===== src/rtl/scene_sequencer.sv =====
`default_nettype none
// +--------------------------------------------------------------------------+
// | Module   : scene_sequencer                                               |
// | Purpose  : Top-level scene FSM START -> MENU -> PLAY(level n) -> WIN/LOSE |
// |            -> MENU, with NUM_LEVELS grid-placed menu buttons, a result   |
// |            screen click hold-off, a registered one-shot game_init and a  |
// |            frame-driven twinkle counter.                                 |
// | Ports    : clk, rst (async, active-high), frame_tick, mouse_x/y,         |
// |            mouse_l, game_win, game_lose, pause_req (inputs);             |
// |            scene[2:0], level[LW-1:0], game_init, in_play, hover_start,   |
// |            hover_level[NUM_LEVELS-1:0], twinkle (outputs).               |
// | Options  : `define PAUSE_SCENE_EN enables the PAUSED scene (code 5).     |
// |            Without it pause_req is ignored and scene 5 is unreachable.   |
// | Revision : 1.0  initial release                                          |
// +--------------------------------------------------------------------------+
module scene_sequencer #(
  parameter int NUM_LEVELS  = 3,
  parameter int BTN_X0      = 160,
  parameter int BTN_X1      = 480,
  parameter int BTN_Y0      = 80,
  parameter int BTN_H       = 60,
  parameter int BTN_PITCH   = 120,
  parameter int START_X0    = 200,
  parameter int START_X1    = 440,
  parameter int START_Y0    = 270,
  parameter int START_Y1    = 330,
  parameter int RESULT_HOLD = 60,
  parameter int TWINKLE_DIV = 6
) (
  input  logic                                clk,
  input  logic                                rst,
  input  logic                                frame_tick,
  input  logic [9:0]                          mouse_x,
  input  logic [9:0]                          mouse_y,
  input  logic                                mouse_l,
  input  logic                                game_win,
  input  logic                                game_lose,
  input  logic                                pause_req,
  output logic [2:0]                          scene,
  output logic [$clog2(NUM_LEVELS+1)-1:0]     level,
  output logic                                game_init,
  output logic                                in_play,
  output logic                                hover_start,
  output logic [NUM_LEVELS-1:0]               hover_level,
  output logic                                twinkle
);

  localparam int LW = $clog2(NUM_LEVELS + 1);
  localparam int PW = (TWINKLE_DIV > 1) ? $clog2(TWINKLE_DIV) : 1;
  localparam logic [PW-1:0] PRESC_LAST = PW'(TWINKLE_DIV - 1);
  localparam logic [7:0]    HOLD_LOAD  = 8'(RESULT_HOLD);
  localparam logic [31:0]   SX0 = START_X0;
  localparam logic [31:0]   SX1 = START_X1;
  localparam logic [31:0]   SY0 = START_Y0;
  localparam logic [31:0]   SY1 = START_Y1;
  localparam logic [31:0]   BX0 = BTN_X0;
  localparam logic [31:0]   BX1 = BTN_X1;

  typedef enum logic [2:0] {
    SC_START  = 3'd0,
    SC_MENU   = 3'd1,
    SC_PLAY   = 3'd2,
    SC_WIN    = 3'd3,
    SC_LOSE   = 3'd4,
    SC_PAUSED = 3'd5
  } scene_e;

  scene_e          scene_q, scene_d;
  logic [LW-1:0]   level_q, level_d;
  logic            game_init_q, game_init_d;
  logic [7:0]      hold_q, hold_d;
  logic [PW-1:0]   presc_q, presc_d;
  logic [2:0]      twk_q, twk_d;

  // Coordinates are compared at full integer width so that button edges
  // placed beyond the 10-bit cursor range simply never match.
  logic [31:0]           x_w, y_w;
  logic                  in_start_w;
  logic [NUM_LEVELS-1:0] in_btn_w;
  logic                  sel_hit_w;
  logic [LW-1:0]         sel_lvl_w;

  assign x_w = {22'd0, mouse_x};
  assign y_w = {22'd0, mouse_y};

  assign in_start_w = (x_w >= SX0) && (x_w < SX1) && (y_w >= SY0) && (y_w < SY1);

  for (genvar i = 0; i < NUM_LEVELS; i++) begin : g_btn
    localparam logic [31:0] Y_TOP = 32'(BTN_Y0 + i * BTN_PITCH);
    localparam logic [31:0] Y_BOT = 32'(BTN_Y0 + i * BTN_PITCH + BTN_H);
    assign in_btn_w[i] = (x_w >= BX0) && (x_w < BX1) && (y_w >= Y_TOP) && (y_w < Y_BOT);
  end

  // Overlapping buttons: scan from the top index down so the lowest index
  // hit is the one left in sel_lvl_w.
  always_comb begin
    sel_hit_w = 1'b0;
    sel_lvl_w = '0;
    for (int i = NUM_LEVELS - 1; i >= 0; i--) begin
      if (in_btn_w[i]) begin
        sel_hit_w = 1'b1;
        sel_lvl_w = LW'(i + 1);
      end
    end
  end

  // Scene / level / hold-off next-state logic.
  always_comb begin
    scene_d     = scene_q;
    level_d     = level_q;
    game_init_d = 1'b0;
    hold_d      = hold_q;
    case (scene_q)
      SC_START: begin
        if (mouse_l && in_start_w) begin
          scene_d = SC_MENU;
          level_d = '0;
        end
      end
      SC_MENU: begin
        if (mouse_l && sel_hit_w) begin
          scene_d     = SC_PLAY;
          level_d     = sel_lvl_w;
          game_init_d = 1'b1;
        end
      end
      SC_PLAY: begin
        if (game_win) begin
          scene_d = SC_WIN;
          hold_d  = HOLD_LOAD;
        end else if (game_lose) begin
          scene_d = SC_LOSE;
          hold_d  = HOLD_LOAD;
        end
`ifdef PAUSE_SCENE_EN
        else if (pause_req) begin
          scene_d = SC_PAUSED;
        end
`endif
      end
      SC_WIN, SC_LOSE: begin
        // The click test uses the hold value from before this cycle's
        // decrement, so a click coinciding with the final tick is ignored.
        if (mouse_l && (hold_q == 8'd0)) begin
          scene_d = SC_MENU;
          level_d = '0;
        end else if (frame_tick && (hold_q != 8'd0)) begin
          hold_d = hold_q - 8'd1;
        end
      end
`ifdef PAUSE_SCENE_EN
      SC_PAUSED: begin
        if (pause_req) begin
          scene_d = SC_PLAY;
        end
      end
`endif
      default: begin
        scene_d = SC_START;
        level_d = '0;
      end
    endcase
  end

`ifndef PAUSE_SCENE_EN
  logic unused_pause;
  assign unused_pause = pause_req;
`endif

  // Twinkle prescaler and 3-bit counter; frozen while paused.
  always_comb begin
    presc_d = presc_q;
    twk_d   = twk_q;
    if (frame_tick && (scene_q != SC_PAUSED)) begin
      if (presc_q == PRESC_LAST) begin
        presc_d = '0;
        twk_d   = twk_q + 3'd1;
      end else begin
        presc_d = presc_q + PW'(1);
      end
    end
  end

  always_ff @(posedge clk or posedge rst) begin
    if (rst) begin
      scene_q     <= SC_START;
      level_q     <= '0;
      game_init_q <= 1'b0;
      hold_q      <= 8'd0;
      presc_q     <= '0;
      twk_q       <= 3'd0;
    end else begin
      scene_q     <= scene_d;
      level_q     <= level_d;
      game_init_q <= game_init_d;
      hold_q      <= hold_d;
      presc_q     <= presc_d;
      twk_q       <= twk_d;
    end
  end

  assign scene       = scene_q;
  assign level       = level_q;
  assign game_init   = game_init_q;
  assign in_play     = (scene_q == SC_PLAY);
  assign hover_start = (scene_q == SC_START) && in_start_w;
  assign hover_level = (scene_q == SC_MENU) ? in_btn_w : '0;
  assign twinkle     = twk_q[2];

endmodule
`default_nettype wire


===== config.mk =====
export PLATFORM = ihp-sg13g2
export DESIGN_NAME = scene_sequencer
export DESIGN_NICKNAME = d
export VERILOG_FILES = /design/src/rtl/scene_sequencer.sv
export SDC_FILE = /design/constraint.sdc
export NUM_CORES = 1
export LEC_CHECK = 0
export BUFFER_PORTS_ARGS = -buffer_cell sg13g2_buf_2
export CAP_MARGIN = 20
export CORE_ASPECT_RATIO = 1.4
export CORE_UTILIZATION = 40
export CTS_CLUSTER_DIAMETER = 60
export DETAILED_ROUTE_END_ITERATION = 10
export GPL_TIMING_DRIVEN = 0
export HOLD_SLACK_MARGIN = 0.08
export PLACE_DENSITY = 0.6
export SYNTH_ARGS = -nofsm -noshare
export SYNTH_HDL_FRONTEND = slang
export SYNTH_SLANG_ARGS = --single-unit

===== constraint.sdc =====
create_clock -name clk -period 3.96 [get_ports clk]
set_clock_uncertainty 0.05 [all_clocks]
set_input_delay 0.99 -clock clk [delete_from_list [all_inputs] [get_ports clk]]
set_output_delay 0.99 -clock clk [all_outputs]
set_load 0.02 [all_outputs]

===== ihp-sg13g2_excerpts/config.mk =====
# Some lines of ihp-sg13g2/config.mk
# A value set with ?= is a default, which the design's own settings replace.
export DONT_USE_CELLS += \
sg13g2_lgcp_1 \
sg13g2_sighold \
sg13g2_slgcp_1 \
sg13g2_dfrbp_2
export CORE_MARGIN ?= 17.5
export PLACE_DENSITY ?= 0.65
export MIN_ROUTING_LAYER    ?= Metal2
export MAX_ROUTING_LAYER    ?= Metal5

===== ihp-sg13g2_excerpts/tech.lef =====
# Some lines of ihp-sg13g2/lef/sg13g2_tech.lef
LAYER Metal2
  TYPE ROUTING ;
  DIRECTION VERTICAL ;
  PITCH 0.48 ;
  WIDTH 0.20 ;
END Metal2
LAYER Metal3
  TYPE ROUTING ;
  DIRECTION HORIZONTAL ;
  PITCH 0.42 ;
  WIDTH 0.20 ;
END Metal3
LAYER Metal4
  TYPE ROUTING ;
  DIRECTION VERTICAL ;
  PITCH 0.48 ;
  WIDTH 0.20 ;
END Metal4
LAYER Metal5
  TYPE ROUTING ;
  DIRECTION HORIZONTAL ;
  PITCH 0.42 ;
  WIDTH 0.20 ;
END Metal5
# Some lines of ihp-sg13g2/lef/sg13g2_stdcell.lef
SITE CoreSite
  CLASS CORE ;
  SIZE 0.48 BY 3.78 ;
END CoreSite

===== ihp-sg13g2_excerpts/setRC.tcl =====
# Some lines of ihp-sg13g2/setRC.tcl
# Resistance in kohm and capacitance in pF, per um of wire. Final timing uses extracted values instead.
set_layer_rc -layer Metal2 -resistance 2.53519E-03 -capacitance 1.69121E-04
set_layer_rc -layer Metal3 -resistance 1.54329E-03 -capacitance 1.82832E-04
set_layer_rc -layer Metal4 -resistance 6.31424E-04 -capacitance 1.66454E-04
set_layer_rc -layer Metal5 -resistance 6.84051E-04 -capacitance 8.57431E-05
set_wire_rc -signal -resistance 2.07259E-03 -capacitance 1.73072E-04
set_wire_rc -clock -resistance 2.48603E-03 -capacitance 1.44812E-04

===== ihp-sg13g2_excerpts/cells.lib =====
/* An excerpt, not the whole library; the values are those that the flow read. Cells: for some kinds
   of gate, the type with the most instances after synthesis of run 1. It also covers part of the
   worst setup path after synthesis of run 1. Some of that path's arcs have their delay table, with
   only the index points near the path's slews and loads. Where several tables fit an arc's edges,
   the slowest sets its delay; tables that set no delay on this path are left out. Everything else
   is left out. */
/* ihp-sg13g2/lib/sg13g2_stdcell_typ_1p20V_25C.lib */
library (sg13g2_stdcell_typ_1p20V_25C) {
  delay_model : table_lookup;
  capacitive_load_unit (1,pf);
  leakage_power_unit : "1pW";
  time_unit : "1ns";
  voltage_unit : "1V";
  nom_temperature : 25;
  nom_voltage : 1.2;
  operating_conditions (sg13g2_stdcell_typ_1p20V_25C) {
    process : 1;
    temperature : 25;
    voltage : 1.2;
  }
  lu_table_template (TIMING_DELAY_7x7ds1) {
    variable_1 : input_net_transition;
    variable_2 : total_output_net_capacitance;
  }
  cell (sg13g2_a221oi_1) {
    area : 14.5152;
    pin (Y) {
      direction : "output";
      function : "!((A1*A2)+(B1*B2)+C1)";
      max_capacitance : 0.3;
      timing () {
        related_pin : "B2";
        timing_sense : negative_unate;
        timing_type : combinational;
        when : "(A1 * !A2 * B1 * !C1)";
        cell_rise (TIMING_DELAY_7x7ds1) {
          index_1 ("0.0186, 0.0966, 0.174");
          index_2 ("0.001, 0.0234");
          values ( \
            "0.107336, 0.3069", \
            "0.136267, 0.33759", \
            "0.157489, 0.364341" \
          );
        }
      }
    }
    pin (A1) {
      direction : "input";
      capacitance : 0.00296655;
      rise_capacitance : 0.00294125;
      fall_capacitance : 0.00299185;
    }
    pin (A2) {
      direction : "input";
      capacitance : 0.00300247;
      rise_capacitance : 0.00305076;
      fall_capacitance : 0.00295419;
    }
    pin (B1) {
      direction : "input";
      capacitance : 0.00292453;
      rise_capacitance : 0.00291621;
      fall_capacitance : 0.00293285;
    }
    pin (B2) {
      direction : "input";
      capacitance : 0.00302059;
      rise_capacitance : 0.00308525;
      fall_capacitance : 0.00295594;
    }
    pin (C1) {
      direction : "input";
      capacitance : 0.0028559;
      rise_capacitance : 0.00293337;
      fall_capacitance : 0.00277843;
    }
  }
  cell (sg13g2_and2_1) {
    area : 9.072;
    pin (X) {
      direction : "output";
      function : "(A*B)";
      max_capacitance : 0.3;
      timing () {
        related_pin : "B";
        timing_sense : positive_unate;
        timing_type : combinational;
        cell_fall (TIMING_DELAY_7x7ds1) {
          index_1 ("0.0186, 0.0966");
          index_2 ("0.001, 0.0234");
          values ( \
            "0.0614448, 0.117965", \
            "0.0973659, 0.155017" \
          );
        }
      }
    }
    pin (A) {
      direction : "input";
      capacitance : 0.00254256;
      rise_capacitance : 0.00254437;
      fall_capacitance : 0.00254074;
    }
    pin (B) {
      direction : "input";
      capacitance : 0.00253612;
      rise_capacitance : 0.0025895;
      fall_capacitance : 0.00248274;
    }
  }
  cell (sg13g2_dfrbpq_1) {
    area : 48.9888;
    cell_leakage_power : 510.516;
    pin (Q) {
      direction : "output";
      function : "IQ";
      max_capacitance : 0.3;
    }
    pin (CLK) {
      direction : "input";
      capacitance : 0.00276968;
      rise_capacitance : 0.00296935;
      fall_capacitance : 0.00253673;
    }
    pin (D) {
      direction : "input";
      capacitance : 0.00141962;
      rise_capacitance : 0.00140953;
      fall_capacitance : 0.00142972;
    }
    pin (RESET_B) {
      direction : "input";
      capacitance : 0.00508666;
      rise_capacitance : 0.00509659;
      fall_capacitance : 0.00507838;
    }
    ff (IQ,IQN) {
      clear : "RESET_B'";
      clocked_on : "CLK";
      next_state : "D";
    }
  }
  cell (sg13g2_inv_1) {
    area : 5.4432;
    cell_leakage_power : 63.0032;
    pin (Y) {
      direction : "output";
      function : "!(A)";
      max_capacitance : 0.3;
    }
    pin (A) {
      direction : "input";
      capacitance : 0.00286745;
      rise_capacitance : 0.0029192;
      fall_capacitance : 0.00281571;
    }
  }
  cell (sg13g2_nand3_1) {
    area : 9.072;
    pin (Y) {
      direction : "output";
      function : "!(A*B*C)";
      max_capacitance : 0.3;
      timing () {
        related_pin : "B";
        timing_sense : negative_unate;
        timing_type : combinational;
        cell_fall (TIMING_DELAY_7x7ds1) {
          index_1 ("0.0186, 0.0966, 0.174");
          index_2 ("0.001, 0.0234");
          values ( \
            "0.0533148, 0.188643", \
            "0.0793009, 0.223065", \
            "0.0964369, 0.254611" \
          );
        }
      }
    }
    pin (A) {
      direction : "input";
      capacitance : 0.00287977;
      rise_capacitance : 0.00291574;
      fall_capacitance : 0.0028438;
    }
    pin (B) {
      direction : "input";
      capacitance : 0.00300949;
      rise_capacitance : 0.00311491;
      fall_capacitance : 0.00290407;
    }
    pin (C) {
      direction : "input";
      capacitance : 0.00297917;
      rise_capacitance : 0.00310025;
      fall_capacitance : 0.00285809;
    }
  }
  cell (sg13g2_nor3_1) {
    area : 9.072;
    pin (Y) {
      direction : "output";
      function : "!(A+B+C)";
      max_capacitance : 0.3;
      timing () {
        related_pin : "B";
        timing_sense : negative_unate;
        timing_type : combinational;
        cell_rise (TIMING_DELAY_7x7ds1) {
          index_1 ("0.0186, 0.0966, 0.174");
          index_2 ("0.001, 0.0234, 0.039");
          values ( \
            "0.0713288, 0.270165, 0.406929", \
            "0.0964829, 0.298894, 0.436026", \
            "0.112423, 0.325133, 0.462346" \
          );
        }
      }
    }
    pin (A) {
      direction : "input";
      capacitance : 0.00301098;
      rise_capacitance : 0.00297013;
      fall_capacitance : 0.00305182;
    }
    pin (B) {
      direction : "input";
      capacitance : 0.00302226;
      rise_capacitance : 0.00301265;
      fall_capacitance : 0.00303188;
    }
    pin (C) {
      direction : "input";
      capacitance : 0.00289876;
      rise_capacitance : 0.00297618;
      fall_capacitance : 0.00282134;
    }
  }
  cell (sg13g2_o21ai_1) {
    area : 9.072;
    cell_leakage_power : 126.64;
    pin (Y) {
      direction : "output";
      function : "!((A1+A2)*B1)";
      max_capacitance : 0.3;
    }
    pin (A1) {
      direction : "input";
      capacitance : 0.00337155;
      rise_capacitance : 0.00346418;
      fall_capacitance : 0.00327892;
    }
    pin (A2) {
      direction : "input";
      capacitance : 0.0033406;
      rise_capacitance : 0.00352754;
      fall_capacitance : 0.00315366;
    }
    pin (B1) {
      direction : "input";
      capacitance : 0.00320963;
      rise_capacitance : 0.00329962;
      fall_capacitance : 0.00311964;
    }
  }
}

Word-level counts from Yosys, hierarchy flattened
Cells that the tools add are included.
- register bits: 20
- output and inout port bits: 12
- logic and storage cells: 84
- add/sub/neg operators: 3
- magnitude comparators: 12
- equal/unequal tests: 12
- mux-type cells: 25
- bitwise operators: 1
- reductions and logical operators: 25
- operators with widths (cell ; number):
    $lt A10 B9 Y1 const B ; 5
    $mux W8 ; 4
    $ge A10 B8 Y1 const B ; 3
    $mux W3 ; 7
    $ge A10 B9 Y1 const B ; 2
    $logic_and A1 B1 Y1 ; 16
    $pmux W8 S2 ; 1
    $mux W2 ; 6
    $pmux W3 S4 ; 1
    $reduce_and A4 Y1 ; 3
    $ge A10 B7 Y1 const B ; 1
    $lt A10 B8 Y1 const B ; 1
    $ne A2 B2 Y1 const B ; 5
    $logic_not A8 Y1 ; 1
    $pmux W2 S4 ; 1
    $reduce_bool A8 Y1 ; 1
    $sub A8 B1 Y8 const B ; 1
    $add A3 B1 Y3 const B ; 2
    $eq A3 B2 Y1 const B ; 2
    $eq A3 B3 Y1 const B ; 2
    $ne A3 B3 Y1 const B ; 2
    $mux W1 ; 5
    $eq A3 B1 Y1 const B ; 1
    $logic_not A3 Y1 ; 1
    4 further kinds ; 4

Longest topological paths before layout
Gate-level depths: netlist of run 1.
- word-level depth: 10
- mapped depth: 7
- mapped depth without buffers: 6

Worst setup path before layout of run 1
OpenSTA, ideal clock, no wires.
- kind: input -> output
- from: in mouse_x[6]
- to: out hover_level[0]
- arrival: 1671 ps
- setup slack: 1249 ps
- stages on the path: 4
- cell sequence: and2_1 a221oi_1 nand3_1 nor3_1
- longest elaborated chain between the ends: 5
- elaborated cells between the ends (all ways): 6
- ends and longest elaborated chain (element ; RTL line ; RTL):
    from (decl) ; 33 ; input logic [9:0] mouse_x,
    $ge A10 B8 Y1 or $lt A10 B9 Y1 (tied branches) ; 91 ; assign in_btn_w[i] = (x_w >= BX0) && (x_w < BX1) && (y_w >= Y_TOP) && (y_w < Y_BOT);
    $logic_and A1 B1 Y1 (*) (3 in a row) ; 91 ;
    $mux W3 (*) ; 207 ; assign hover_level = (scene_q == SC_MENU) ? in_btn_w : '0;
    to (decl) ; 44 ; output logic [NUM_LEVELS-1:0] hover_level,
Mark *: on every way between the ends. The rest lies on a longest branch, timed or not.

Worst setup path in the final report of run 1
- from: in mouse_x[6]
- to: out hover_level[2]
The elaborated chain is that of the path after synthesis.

The excerpt's cells in the synthesized netlist of run 1
- cells by type (library cell ; number ; total area (um^2)):
    o21ai_1 ; 22 ; 199.6
    dfrbpq_1 ; 20 ; 979.8
    inv_1 ; 15 ; 81.6
    nor3_1 ; 13 ; 117.9
    nand3_1 ; 8 ; 72.6
    and2_1 ; 5 ; 45.4
    a221oi_1 ; 4 ; 58.1
    types not in the excerpt (28) ; 84 ; 925.2
    total ; 171 ; 2480.1

Slew, load and delay along the worst setup path after synthesis of run 1
OpenSTA, ideal clock, no wires.
- kind: input -> output
- arrival at the input port: 0.9900 ns
- arc by arc (library cell ; timing arc ; edge in and out ; input transition (ns) ; fanout ; output load (pF) ; arc delay (ns) ; arrival at the output (ns)):
    and2_1 ; B to X ; fall to fall ; 0.0000 ; 2 ; 0.0059 ; 0.0651 ; 1.0551
    a221oi_1 ; B2 to Y ; fall to rise ; 0.0290 ; 3 ; 0.0083 ; 0.1763 ; 1.2313
    nand3_1 ; B to Y ; rise to fall ; 0.1721 ; 3 ; 0.0083 ; 0.1475 ; 1.3788
    nor3_1 ; B to Y ; fall to rise ; 0.1082 ; 2 ; 0.0223 ; 0.2926 ; 1.6714
- arrival: 1.6714 ns
- required time: 2.9200 ns
- setup slack: 1.2486 ns

==> flow_summary.yaml, run 1 <==
synth:
  synth_top_area_frac: 0.395
  yosysUniqueCellTypes: 35
  synth_area_um2: 2480
  synth_top_cell_by_area: "dfrbpq_1"
  ys_seq_area_frac: 0.395
  syn_nets: 198
  synthCells: 171
  ys_warn_count: 1
  synthTopCellsByArea: "dfrbpq_1 (40%), o21ai_1 (8.0%), nor3_1 (4.8%)"
  avgSynthCellArea_um2: 14.5
  synth_seq_cells: 20
route:
  vias_per_cell: 6.29
  dr.first_iter.drc_count: 70
  wl_metal3_um: 2150
  drc: 0
  wl_metal4_um: 147
  wire_per_inst_um: 24.5
  via_count: 1352
  ant_nets: 0
  dr.pass1.iters: 4
  wirelength_um: 5270
  wl_metal2_um: 2980
floorplan:
  core_um2: 6010
  rows: 24
  pin_count: 39
  die_h_um: 128
  die-width_um: 102
  initial_core_util: 0.413
  nWellTaps: 0
  die_area_um2: 13000
power:
  leakagePower_nw: 205
  power_density_nw_per_um2: 223
  ir_drop_mv: 0.602
run_status:
  status: "finished clean"
setup_path:
  rrSetupSlack_ns: 2.45
  end_kind: "primary output"
  r2r-start: "scene[2]"
  arrival_ns: 1.90
  critPathLaunchType: "input port"
  ff2ff_path_depth: 8
  crit_path_max_fanout: 3
  r2r_end: "hold_q[5]"
  critPathKind: "input port to primary output"
  required_ns: 2.92
place:
  dp_hpwl_um: 4340
  dpl_cell_area_um2: 2820
  port_buffers: 32
  gp_congestion: 0.553
  dpl.cell_count: 210
global_route:
  grt_use_metal3: 0.0821
  grt_use_total: 0.0593
  metal2_usage: 0.169
  overflow: 0
  grt_most_used_layer: "Metal2"
  grt_pass1_wl_um: 8450
  grt_max_degree: 9
  antenna_found_initial: 0
  grt_util_metal4: 0
  first_global_vias: 1376
clock_network:
  ctsHoldBuffers: 0
  cts_buffers: 5
  cts_tree: "done"
  cts_sinks: 20
  cts_max_level: 2
  cts-root-buf: "buf_4"
  clockBufferDepth: 2
  ctsResizeCount: 0
  cts_setup_buffers: 0
  path_clk_slew_ns: 0.04
  clk_latency_ns: 0.19
finish:
  fin_cells: 215
  layout-drive-gt1-share: 0.256
  area_delta_synth_final_pct: 16.7
  final_cell_mix: "buf_2 (32), o21ai_1 (22), dfrbpq_1 (20)"
  postLayoutCoreUtil: 0.482
  n_antenna_cell: 0
  fin_area_um2: 2890
  nNetsFinal: 244
  layout.cells.most_common: "buf_2"
  num-fill-cells: 372
flow_run:
  drv_cap: 0
sta:
  holdWs_ns: 0.231
  rsz0062_at_grt: "false"
  final_max_slew_viol_count: 0
  relSlewSlack: 0.874
  hold_viol_final: 0
  drv_fanout: 0
  fin_crit_sh: 0.742
  fin_crit_ns: 2.94
  worstMarginPinSlew_ns: 0.316
  finalSetupViolations: 0
  fmax_ghz: 0.340
  tns_ns: 0
min_path:
  hp-start: "twk_q[2]"
  min_path_cells: 1
  hold_path.class: "register to register"
  whs_endpoint: "twk_q[2]"
-- worst max-delay path, stage by stage --
cell and delay [ns]:
buf_2 0.07, o21ai_1 0.07, a221oi_1 0.23, and2_1 0.15, nand4_1 0.21, inv_1 0.07
buf_2 0.11
-- synthesized netlist by cell type --
cell	n
nor3_2	1
xnor2_1	2
and2_1	5
nand2b_2	2
nor2_2	2
nand4_1	1
and3_2	1
nor2b_1	4
dfrbpq_1	20
nand3_1	8
nor2b_2	1
nand2b_1	5
nor4_1	2
or2_2	1
mux2_1	3
or2_1	6
or3_1	1
nand2_2	1
nand2_1	9
a221oi_1	4
a21oi_1	7
a21o_2	1
a21oi_2	1
nor3_1	13
nor2_1	12
and4_1	1
buf_4	3
buf_1	1
nor4_2	4
inv_1	15
o21ai_1	22
a21o_1	3
xor2_1	2
a22oi_1	4
and3_1	3
-- layout make-up --
class / count / area, um2 / area share
Sequential cell: 20 / 980 / 0.339
Multi-Input combinational cell: 132 / 1370 / 0.473
Clock buffer: 5 / 72.6 / 0.0251
Timing Repair Buffer: 39 / 341 / 0.118
Inverter: 15 / 81.6 / 0.0282
Buffer: 4 / 50.8 / 0.0176
-- metrics by stage --
step | setup WS [ns] | power, mW
2_1_floorplan | 1.25 | 0.502
3_3_place_gp | 1.03 | 0.546
3_5_place_dp | 1.00 | 0.559
4_1_cts | 1.00 | 0.649
5_1_grt | 0.880 | 0.679
6_report | 1.02 | 0.646
-- sequential cells by signal, indices dropped and copies added, names as in the netlist --
register   count
game_init      1
presc_q        3
hold_q         8
level          2
twk_q          3
scene          3
-- metal layers --
metal   share of wire  vias up
Metal1              -      710
Metal2           0.56      613
Metal3           0.41       29
Metal4          0.028        0
Metal5              0        -
-- cell families (layout without fill, tap and decap cells) --
family          count (synthesis)  in the layout  share of synthesized area
compound gates                 42             42                      0.174
xor+xnor                        4              4                     0.0234
buf+inv                        19             63                     0.0534
flops                          20             20                      0.395
mux                             3              3                     0.0219
simple gates                   83             83                      0.332
-- power breakdown --
group | internal [mW] | switching, mW
registers | 0.361 | 0.0423
logic | 0.0704 | 0.0816
clock network | 0.0464 | 0.0436
-- how the worst max path moves through the flow --
stage	startpoint	depth (start not counted)	slack [ns]	to
floorplan	mouse_x[6]	4	1.25	hover_level[0]
global placement	mouse_x[6]	7	1.03	hover_level[2]
detailed placement	mouse_x[6]	6	1.00	hover_level[1]
CTS	mouse_x[6]	6	1.00	hover_level[1]
global route	mouse_x[5]	6	0.88	hover_level[1]
finish	mouse_x[6]	7	1.02	hover_level[2]
(Power assumes the default switching activity.)
==> run 2, diff against run 1 <==
- PLACE_DENSITY: 0.6 -> 0.62
- clock period: 3.96 -> 2.57 ns (I/O delays scaled with it)
==> run 2 against run 1 <==
- combinational power is 51% higher
- total power increased by 53%
- die area is the same
- first-iteration DRC count is 21% higher
- clock power up 53%
- sequential power grew 53%
- critical path depth fell by 1
- core utilization unchanged
- largest power group unchanged
- non-clock buffer count is the same
- global-route usage is 0.23 points lower
==> flow_summary.yaml, run 2 (same netlist as run 1, synthesis figures left out) <==
route:
  dr.first_iter.drc_count: 85
  dr.pass1.iters: 4
  ant_nets: 0
  vias_per_cell: 6.33
  wire_per_inst_um: 23.2
  wirelength_um: 4980
  drc: 0
  via_count: 1360
sta:
  finalSetupViolations: 0
  final_max_slew_viol_count: 0
  fmax_ghz: 0.448
  rsz0062_at_grt: "false"
  relSlewSlack: 0.887
  fin_crit_sh: 0.869
  drv_fanout: 0
  tns_ns: 0
  hold_viol_final: 0
  fin_crit_ns: 2.23
  worstMarginPinSlew_ns: 0.282
  fin_ws_ns: 0.337
  holdWs_ns: 0.235
clock_network:
  ctsHoldBuffers: 0
  cts_setup_buffers: 0
  ctsResizeCount: 0
  path_clk_slew_ns: 0.04
  clockBufferDepth: 2
  cts_sinks: 20
  cts-root-buf: "buf_4"
  cts_buffers: 5
  clk_latency_ns: 0.19
  cts_tree: "done"
  cts_max_level: 2
power:
  power.switching_uw: 250
  seqPwrFrac: 0.627
  leakagePower_nw: 208
  clkPwrFrac: 0.140
  internal_power_uw: 737
  fin_total_pwr_uw: 987
  ir_drop_mv: 0.925
  swShare: 0.253
  combPwrFrac: 0.233
  power_density_nw_per_um2: 341
global_route:
  grt_max_degree: 9
  grt_use_total: 0.0569
  overflow: 0
  antenna_found_initial: 0
  first_global_vias: 1324
  grt_pass1_wl_um: 8010
place:
  gp_congestion: 0.555
  port_buffers: 32
  dp_hpwl_um: 4130
  dp_slack_ns: 0.327
setup_path:
  critPathLaunchType: "input port"
  required_ns: 1.88
  crit_path_max_fanout: 3
  arrival_ns: 1.54
  critPathKind: "input port to primary output"
  end_kind: "primary output"
floorplan:
  nWellTaps: 0
  rows: 24
  die-width_um: 102
  initial_core_util: 0.413
  pin_count: 39
  core_um2: 6010
  die_area_um2: 13000
  die_h_um: 128
run_status:
  status: "finished clean"
finish:
  layout-drive-gt1-share: 0.256
  n_antenna_cell: 0
  final_cell_mix: "buf_2 (32), o21ai_1 (22), dfrbpq_1 (20)"
  nNetsFinal: 244
  num-fill-cells: 364
  area_delta_synth_final_pct: 16.7
  largest_register_ffs: 8
  regMostFlops: "hold_q"
  layout.cells.most_common: "buf_2"
flow_run:
  drv_cap: 0
min_path:
  hold_path.class: "register to register"
[run 2: area by class of cell]
| type | instances | area, um2 | area share |
|---|---|---|---|
| buffer | 4 | 50.8 | 0.0176 |
| clock buffer | 5 | 72.6 | 0.0251 |
| inverter | 15 | 81.6 | 0.0282 |
| multi-input combinational | 132 | 1370 | 0.473 |
| sequential | 20 | 980 | 0.339 |
| timing repair buffer | 39 | 341 | 0.118 |
[run 2: power by group through the flow]
stage | combinational, mW | sequential, mW | clock, mW
2_1_floorplan | 0.153 | 0.622 | 0
3_3_place_gp | 0.218 | 0.620 | 0
3_5_place_dp | 0.228 | 0.625 | 0
4_1_cts | 0.230 | 0.619 | 0.143
5_1_grt | 0.256 | 0.629 | 0.157
6_report | 0.230 | 0.619 | 0.138
[run 2: path summary, 6_finish.rpt]
| path | from | to | slack (ns) | cells after the start |
|---|---|---|---|---|
| setup / recovery | mouse_x[6] | hover_level[0] | 0.34 | 6 |
| hold / removal | twk_q[2] | twk_q[2] | 0.24 | 1 |
| setup reg to reg | scene[2] | hold_q[5] | 1.08 | 8 |
| hold reg to reg | twk_q[2] | twk_q[2] | 0.24 | 1 |
| max in group asynchronous | rst | hold_q[2] | 1.39 | 4 |
| min in group asynchronous | rst | level[1] | 0.78 | 3 |
[run 2: critical path, cell delays in order]
cell	delay (ns)
buf_2	0.07
and2_1	0.09
a221oi_1	0.20
nand3_1	0.21
nor3_1	0.18
buf_2	0.15
[run 2: metal layers]
layer   global-route usage  vias to the layer above  wire length [um]
Metal4                   0                        0               183
Metal2               0.169                      608              2840
Metal1                   -                      708                 -
Metal3              0.0741                       44              1960
Metal5                   0                        -                 0
[run 2: metrics by stage]
| stage | instances | util | cell area (um2) |
|---|---|---|---|
| floorplan | 171 | - | 2480 |
| global placement | 203 | 0.461 | 2770 |
| detailed placement | 210 | 0.470 | 2820 |
| CTS | 215 | 0.482 | 2890 |
| global route | 215 | 0.482 | 2890 |
| finish | 215 | 0.482 | 2890 |
==> run 3, diff against run 2 <==
- CELL_PAD_IN_SITES_DETAIL_PLACEMENT: unset -> 2
- CELL_PAD_IN_SITES_GLOBAL_PLACEMENT: unset -> 2
- CORE_UTILIZATION: 40 -> 30
- GPL_TIMING_DRIVEN: 0 -> unset
- PLACE_DENSITY: 0.62 -> 0.74
==> run 3 against run 2 <==
- critical path depth rose by 1
- total power rose by 0.43%
- sequential cell count unchanged
- non-clock buffer count decreased by 3
- worst setup slack worse by 0.070 ns
- sequential share of layout area increased by 0.50 points
- final cell count fell by 1.4%
- count of clock-buffer cells in the layout stayed put
- sequential power is 0.8% higher
- largest cell class unchanged
==> flow_summary.yaml, run 3 (same netlist as run 1, synthesis figures left out) <==
run_status:
  status: "finished clean"
min_path:
  whs_endpoint: "twk_q[1]"
  hp-start: "twk_q[1]"
  min_path_cells: 1
  hold_path.class: "register to register"
setup_path:
  critPathMostFrequentCell: "buf_2"
  r2r_end: "hold_q[3]"
  arrival_ns: 1.61
  rrSetupSlack_ns: 1.07
  ff2ff_path_depth: 6
  r2r-start: "scene[1]"
  crit_path_max_fanout: 3
  critPathKind: "input port to primary output"
  critPathLaunchType: "input port"
  crit_path_start: "mouse_x[6]"
  crit_slowest_cell: "a221oi_1"
  critical-path-max-stage-delay_ns: 0.27
  cp_cell_sequence: "buf_2 -> o21ai_1 -> a221oi_1 -> and2_1 -> nand4_1 -> inv_1 -> buf_2"
  end_kind: "primary output"
  required_ns: 1.88
sta:
  holdWs_ns: 0.237
  final_max_slew_viol_count: 0
  worstMarginPinSlew_ns: 0.418
  fmax_ghz: 0.434
  drv_fanout: 0
  fin_crit_sh: 0.896
  rsz0062_at_grt: "false"
  fin_crit_ns: 2.30
  fin_ws_ns: 0.268
  relSlewSlack: 0.833
  tns_ns: 0
  hold_viol_final: 0
  finalSetupViolations: 0
finish:
  nNetsFinal: 241
  regMostFlops: "hold_q"
  layout.cells.most_common: "buf_2"
  layout-drive-gt1-share: 0.250
  n_antenna_cell: 0
  num-fill-cells: 589
  largest_register_ffs: 8
  multi_input_area_um2: 1370
  final_cell_mix: "buf_2 (33), o21ai_1 (22), dfrbpq_1 (20)"
  fin_area_um2: 2850
  final-seq-area_um2: 980
  area_delta_synth_final_pct: 15.0
route:
  vias_per_cell: 6.21
  via_count: 1316
  ant_nets: 0
  wirelength_um: 5750
  dr.first_iter.drc_count: 58
  wire_per_inst_um: 27.1
  drc: 0
  dr.pass1.iters: 4
power:
  ir_drop_mv: 1.38
  power.switching_uw: 260
  seqPwrFrac: 0.630
  combPwrFrac: 0.231
  internal_power_uw: 731
  power_density_nw_per_um2: 348
  fin_total_pwr_uw: 991
  swShare: 0.262
  clkPwrFrac: 0.139
  leakagePower_nw: 327
flow_run:
  drv_cap: 0
clock_network:
  path_clk_slew_ns: 0.04
  clk_latency_ns: 0.19
  clockBufferDepth: 2
  cts_tree: "done"
  cts_buffers: 5
  cts_setup_buffers: 0
  cts_max_level: 2
  ctsResizeCount: 0
  ctsHoldBuffers: 0
  cts-root-buf: "buf_4"
  cts_sinks: 20
floorplan:
  rows: 28
  initial_core_util: 0.307
  die_h_um: 143
  core_um2: 8080
  pin_count: 39
  die_area_um2: 15900
  nWellTaps: 0
  die-width_um: 112
place:
  gp_congestion: 0.525
  dpl_cell_area_um2: 2780
  port_buffers: 33
  dp_hpwl_um: 4860
  dp_slack_ns: 0.265
global_route:
  first_global_vias: 1388
  grt_max_degree: 9
  antenna_found_initial: 0
  grt_pass1_wl_um: 9130
  overflow: 0
  grt_use_total: 0.0519
run 3: cell count changes in the layout (fill, tap and decap cells not counted):
cell,before,now
buf_2,32,33
buf_4,8,5
buf_1,8,7
run 3: critical path, delay by kind of cell:
family / cells / cell delay [ns]
and+or+nand+nor: 2 / 0.38
AOI/OAI and AO/OA: 2 / 0.35
buffers and inverters: 3 / 0.25
run 3: area by class of cell:
| cell class | count | area share |
|---|---|---|
| Multi-Input combinational cell | 132 | 0.480 |
| Sequential cell | 20 | 0.344 |
| Timing Repair Buffer | 40 | 0.123 |
| Inverter | 15 | 0.0286 |
| Clock buffer | 5 | 0.0254 |
run 3: how the worst max path moves through the flow:
stage / end / cells past startpoint
floorplan: hover_level[0] / 4
global placement: hover_level[1] / 6
detailed placement: hover_level[2] / 7
CTS: hover_level[2] / 7
global route: hover_level[2] / 7
finish: hover_level[2] / 7
run 3: layer usage:
layer   routed length, um  track usage  vias up
Metal5                  0            0        -
Metal4                 53            0        0
Metal3               1980       0.0621       11
Metal2               3710        0.159      597
Metal1                  -            -      708
run 3: per-stage QoR:
stage,cells,utilization
floorplan,171,-
global placement,207,0.344
detailed placement,207,0.344
CTS,212,0.353
global route,212,0.353
finish,212,0.353
run 3: power groups by stage:
stage | clock network, mW | logic [mW] | registers [mW]
2_1_floorplan | 0 | 0.153 | 0.622
3_3_place_gp | 0 | 0.215 | 0.621
3_5_place_dp | 0 | 0.230 | 0.630
4_1_cts | 0.144 | 0.231 | 0.625
5_1_grt | 0.156 | 0.255 | 0.636
6_report | 0.138 | 0.229 | 0.624
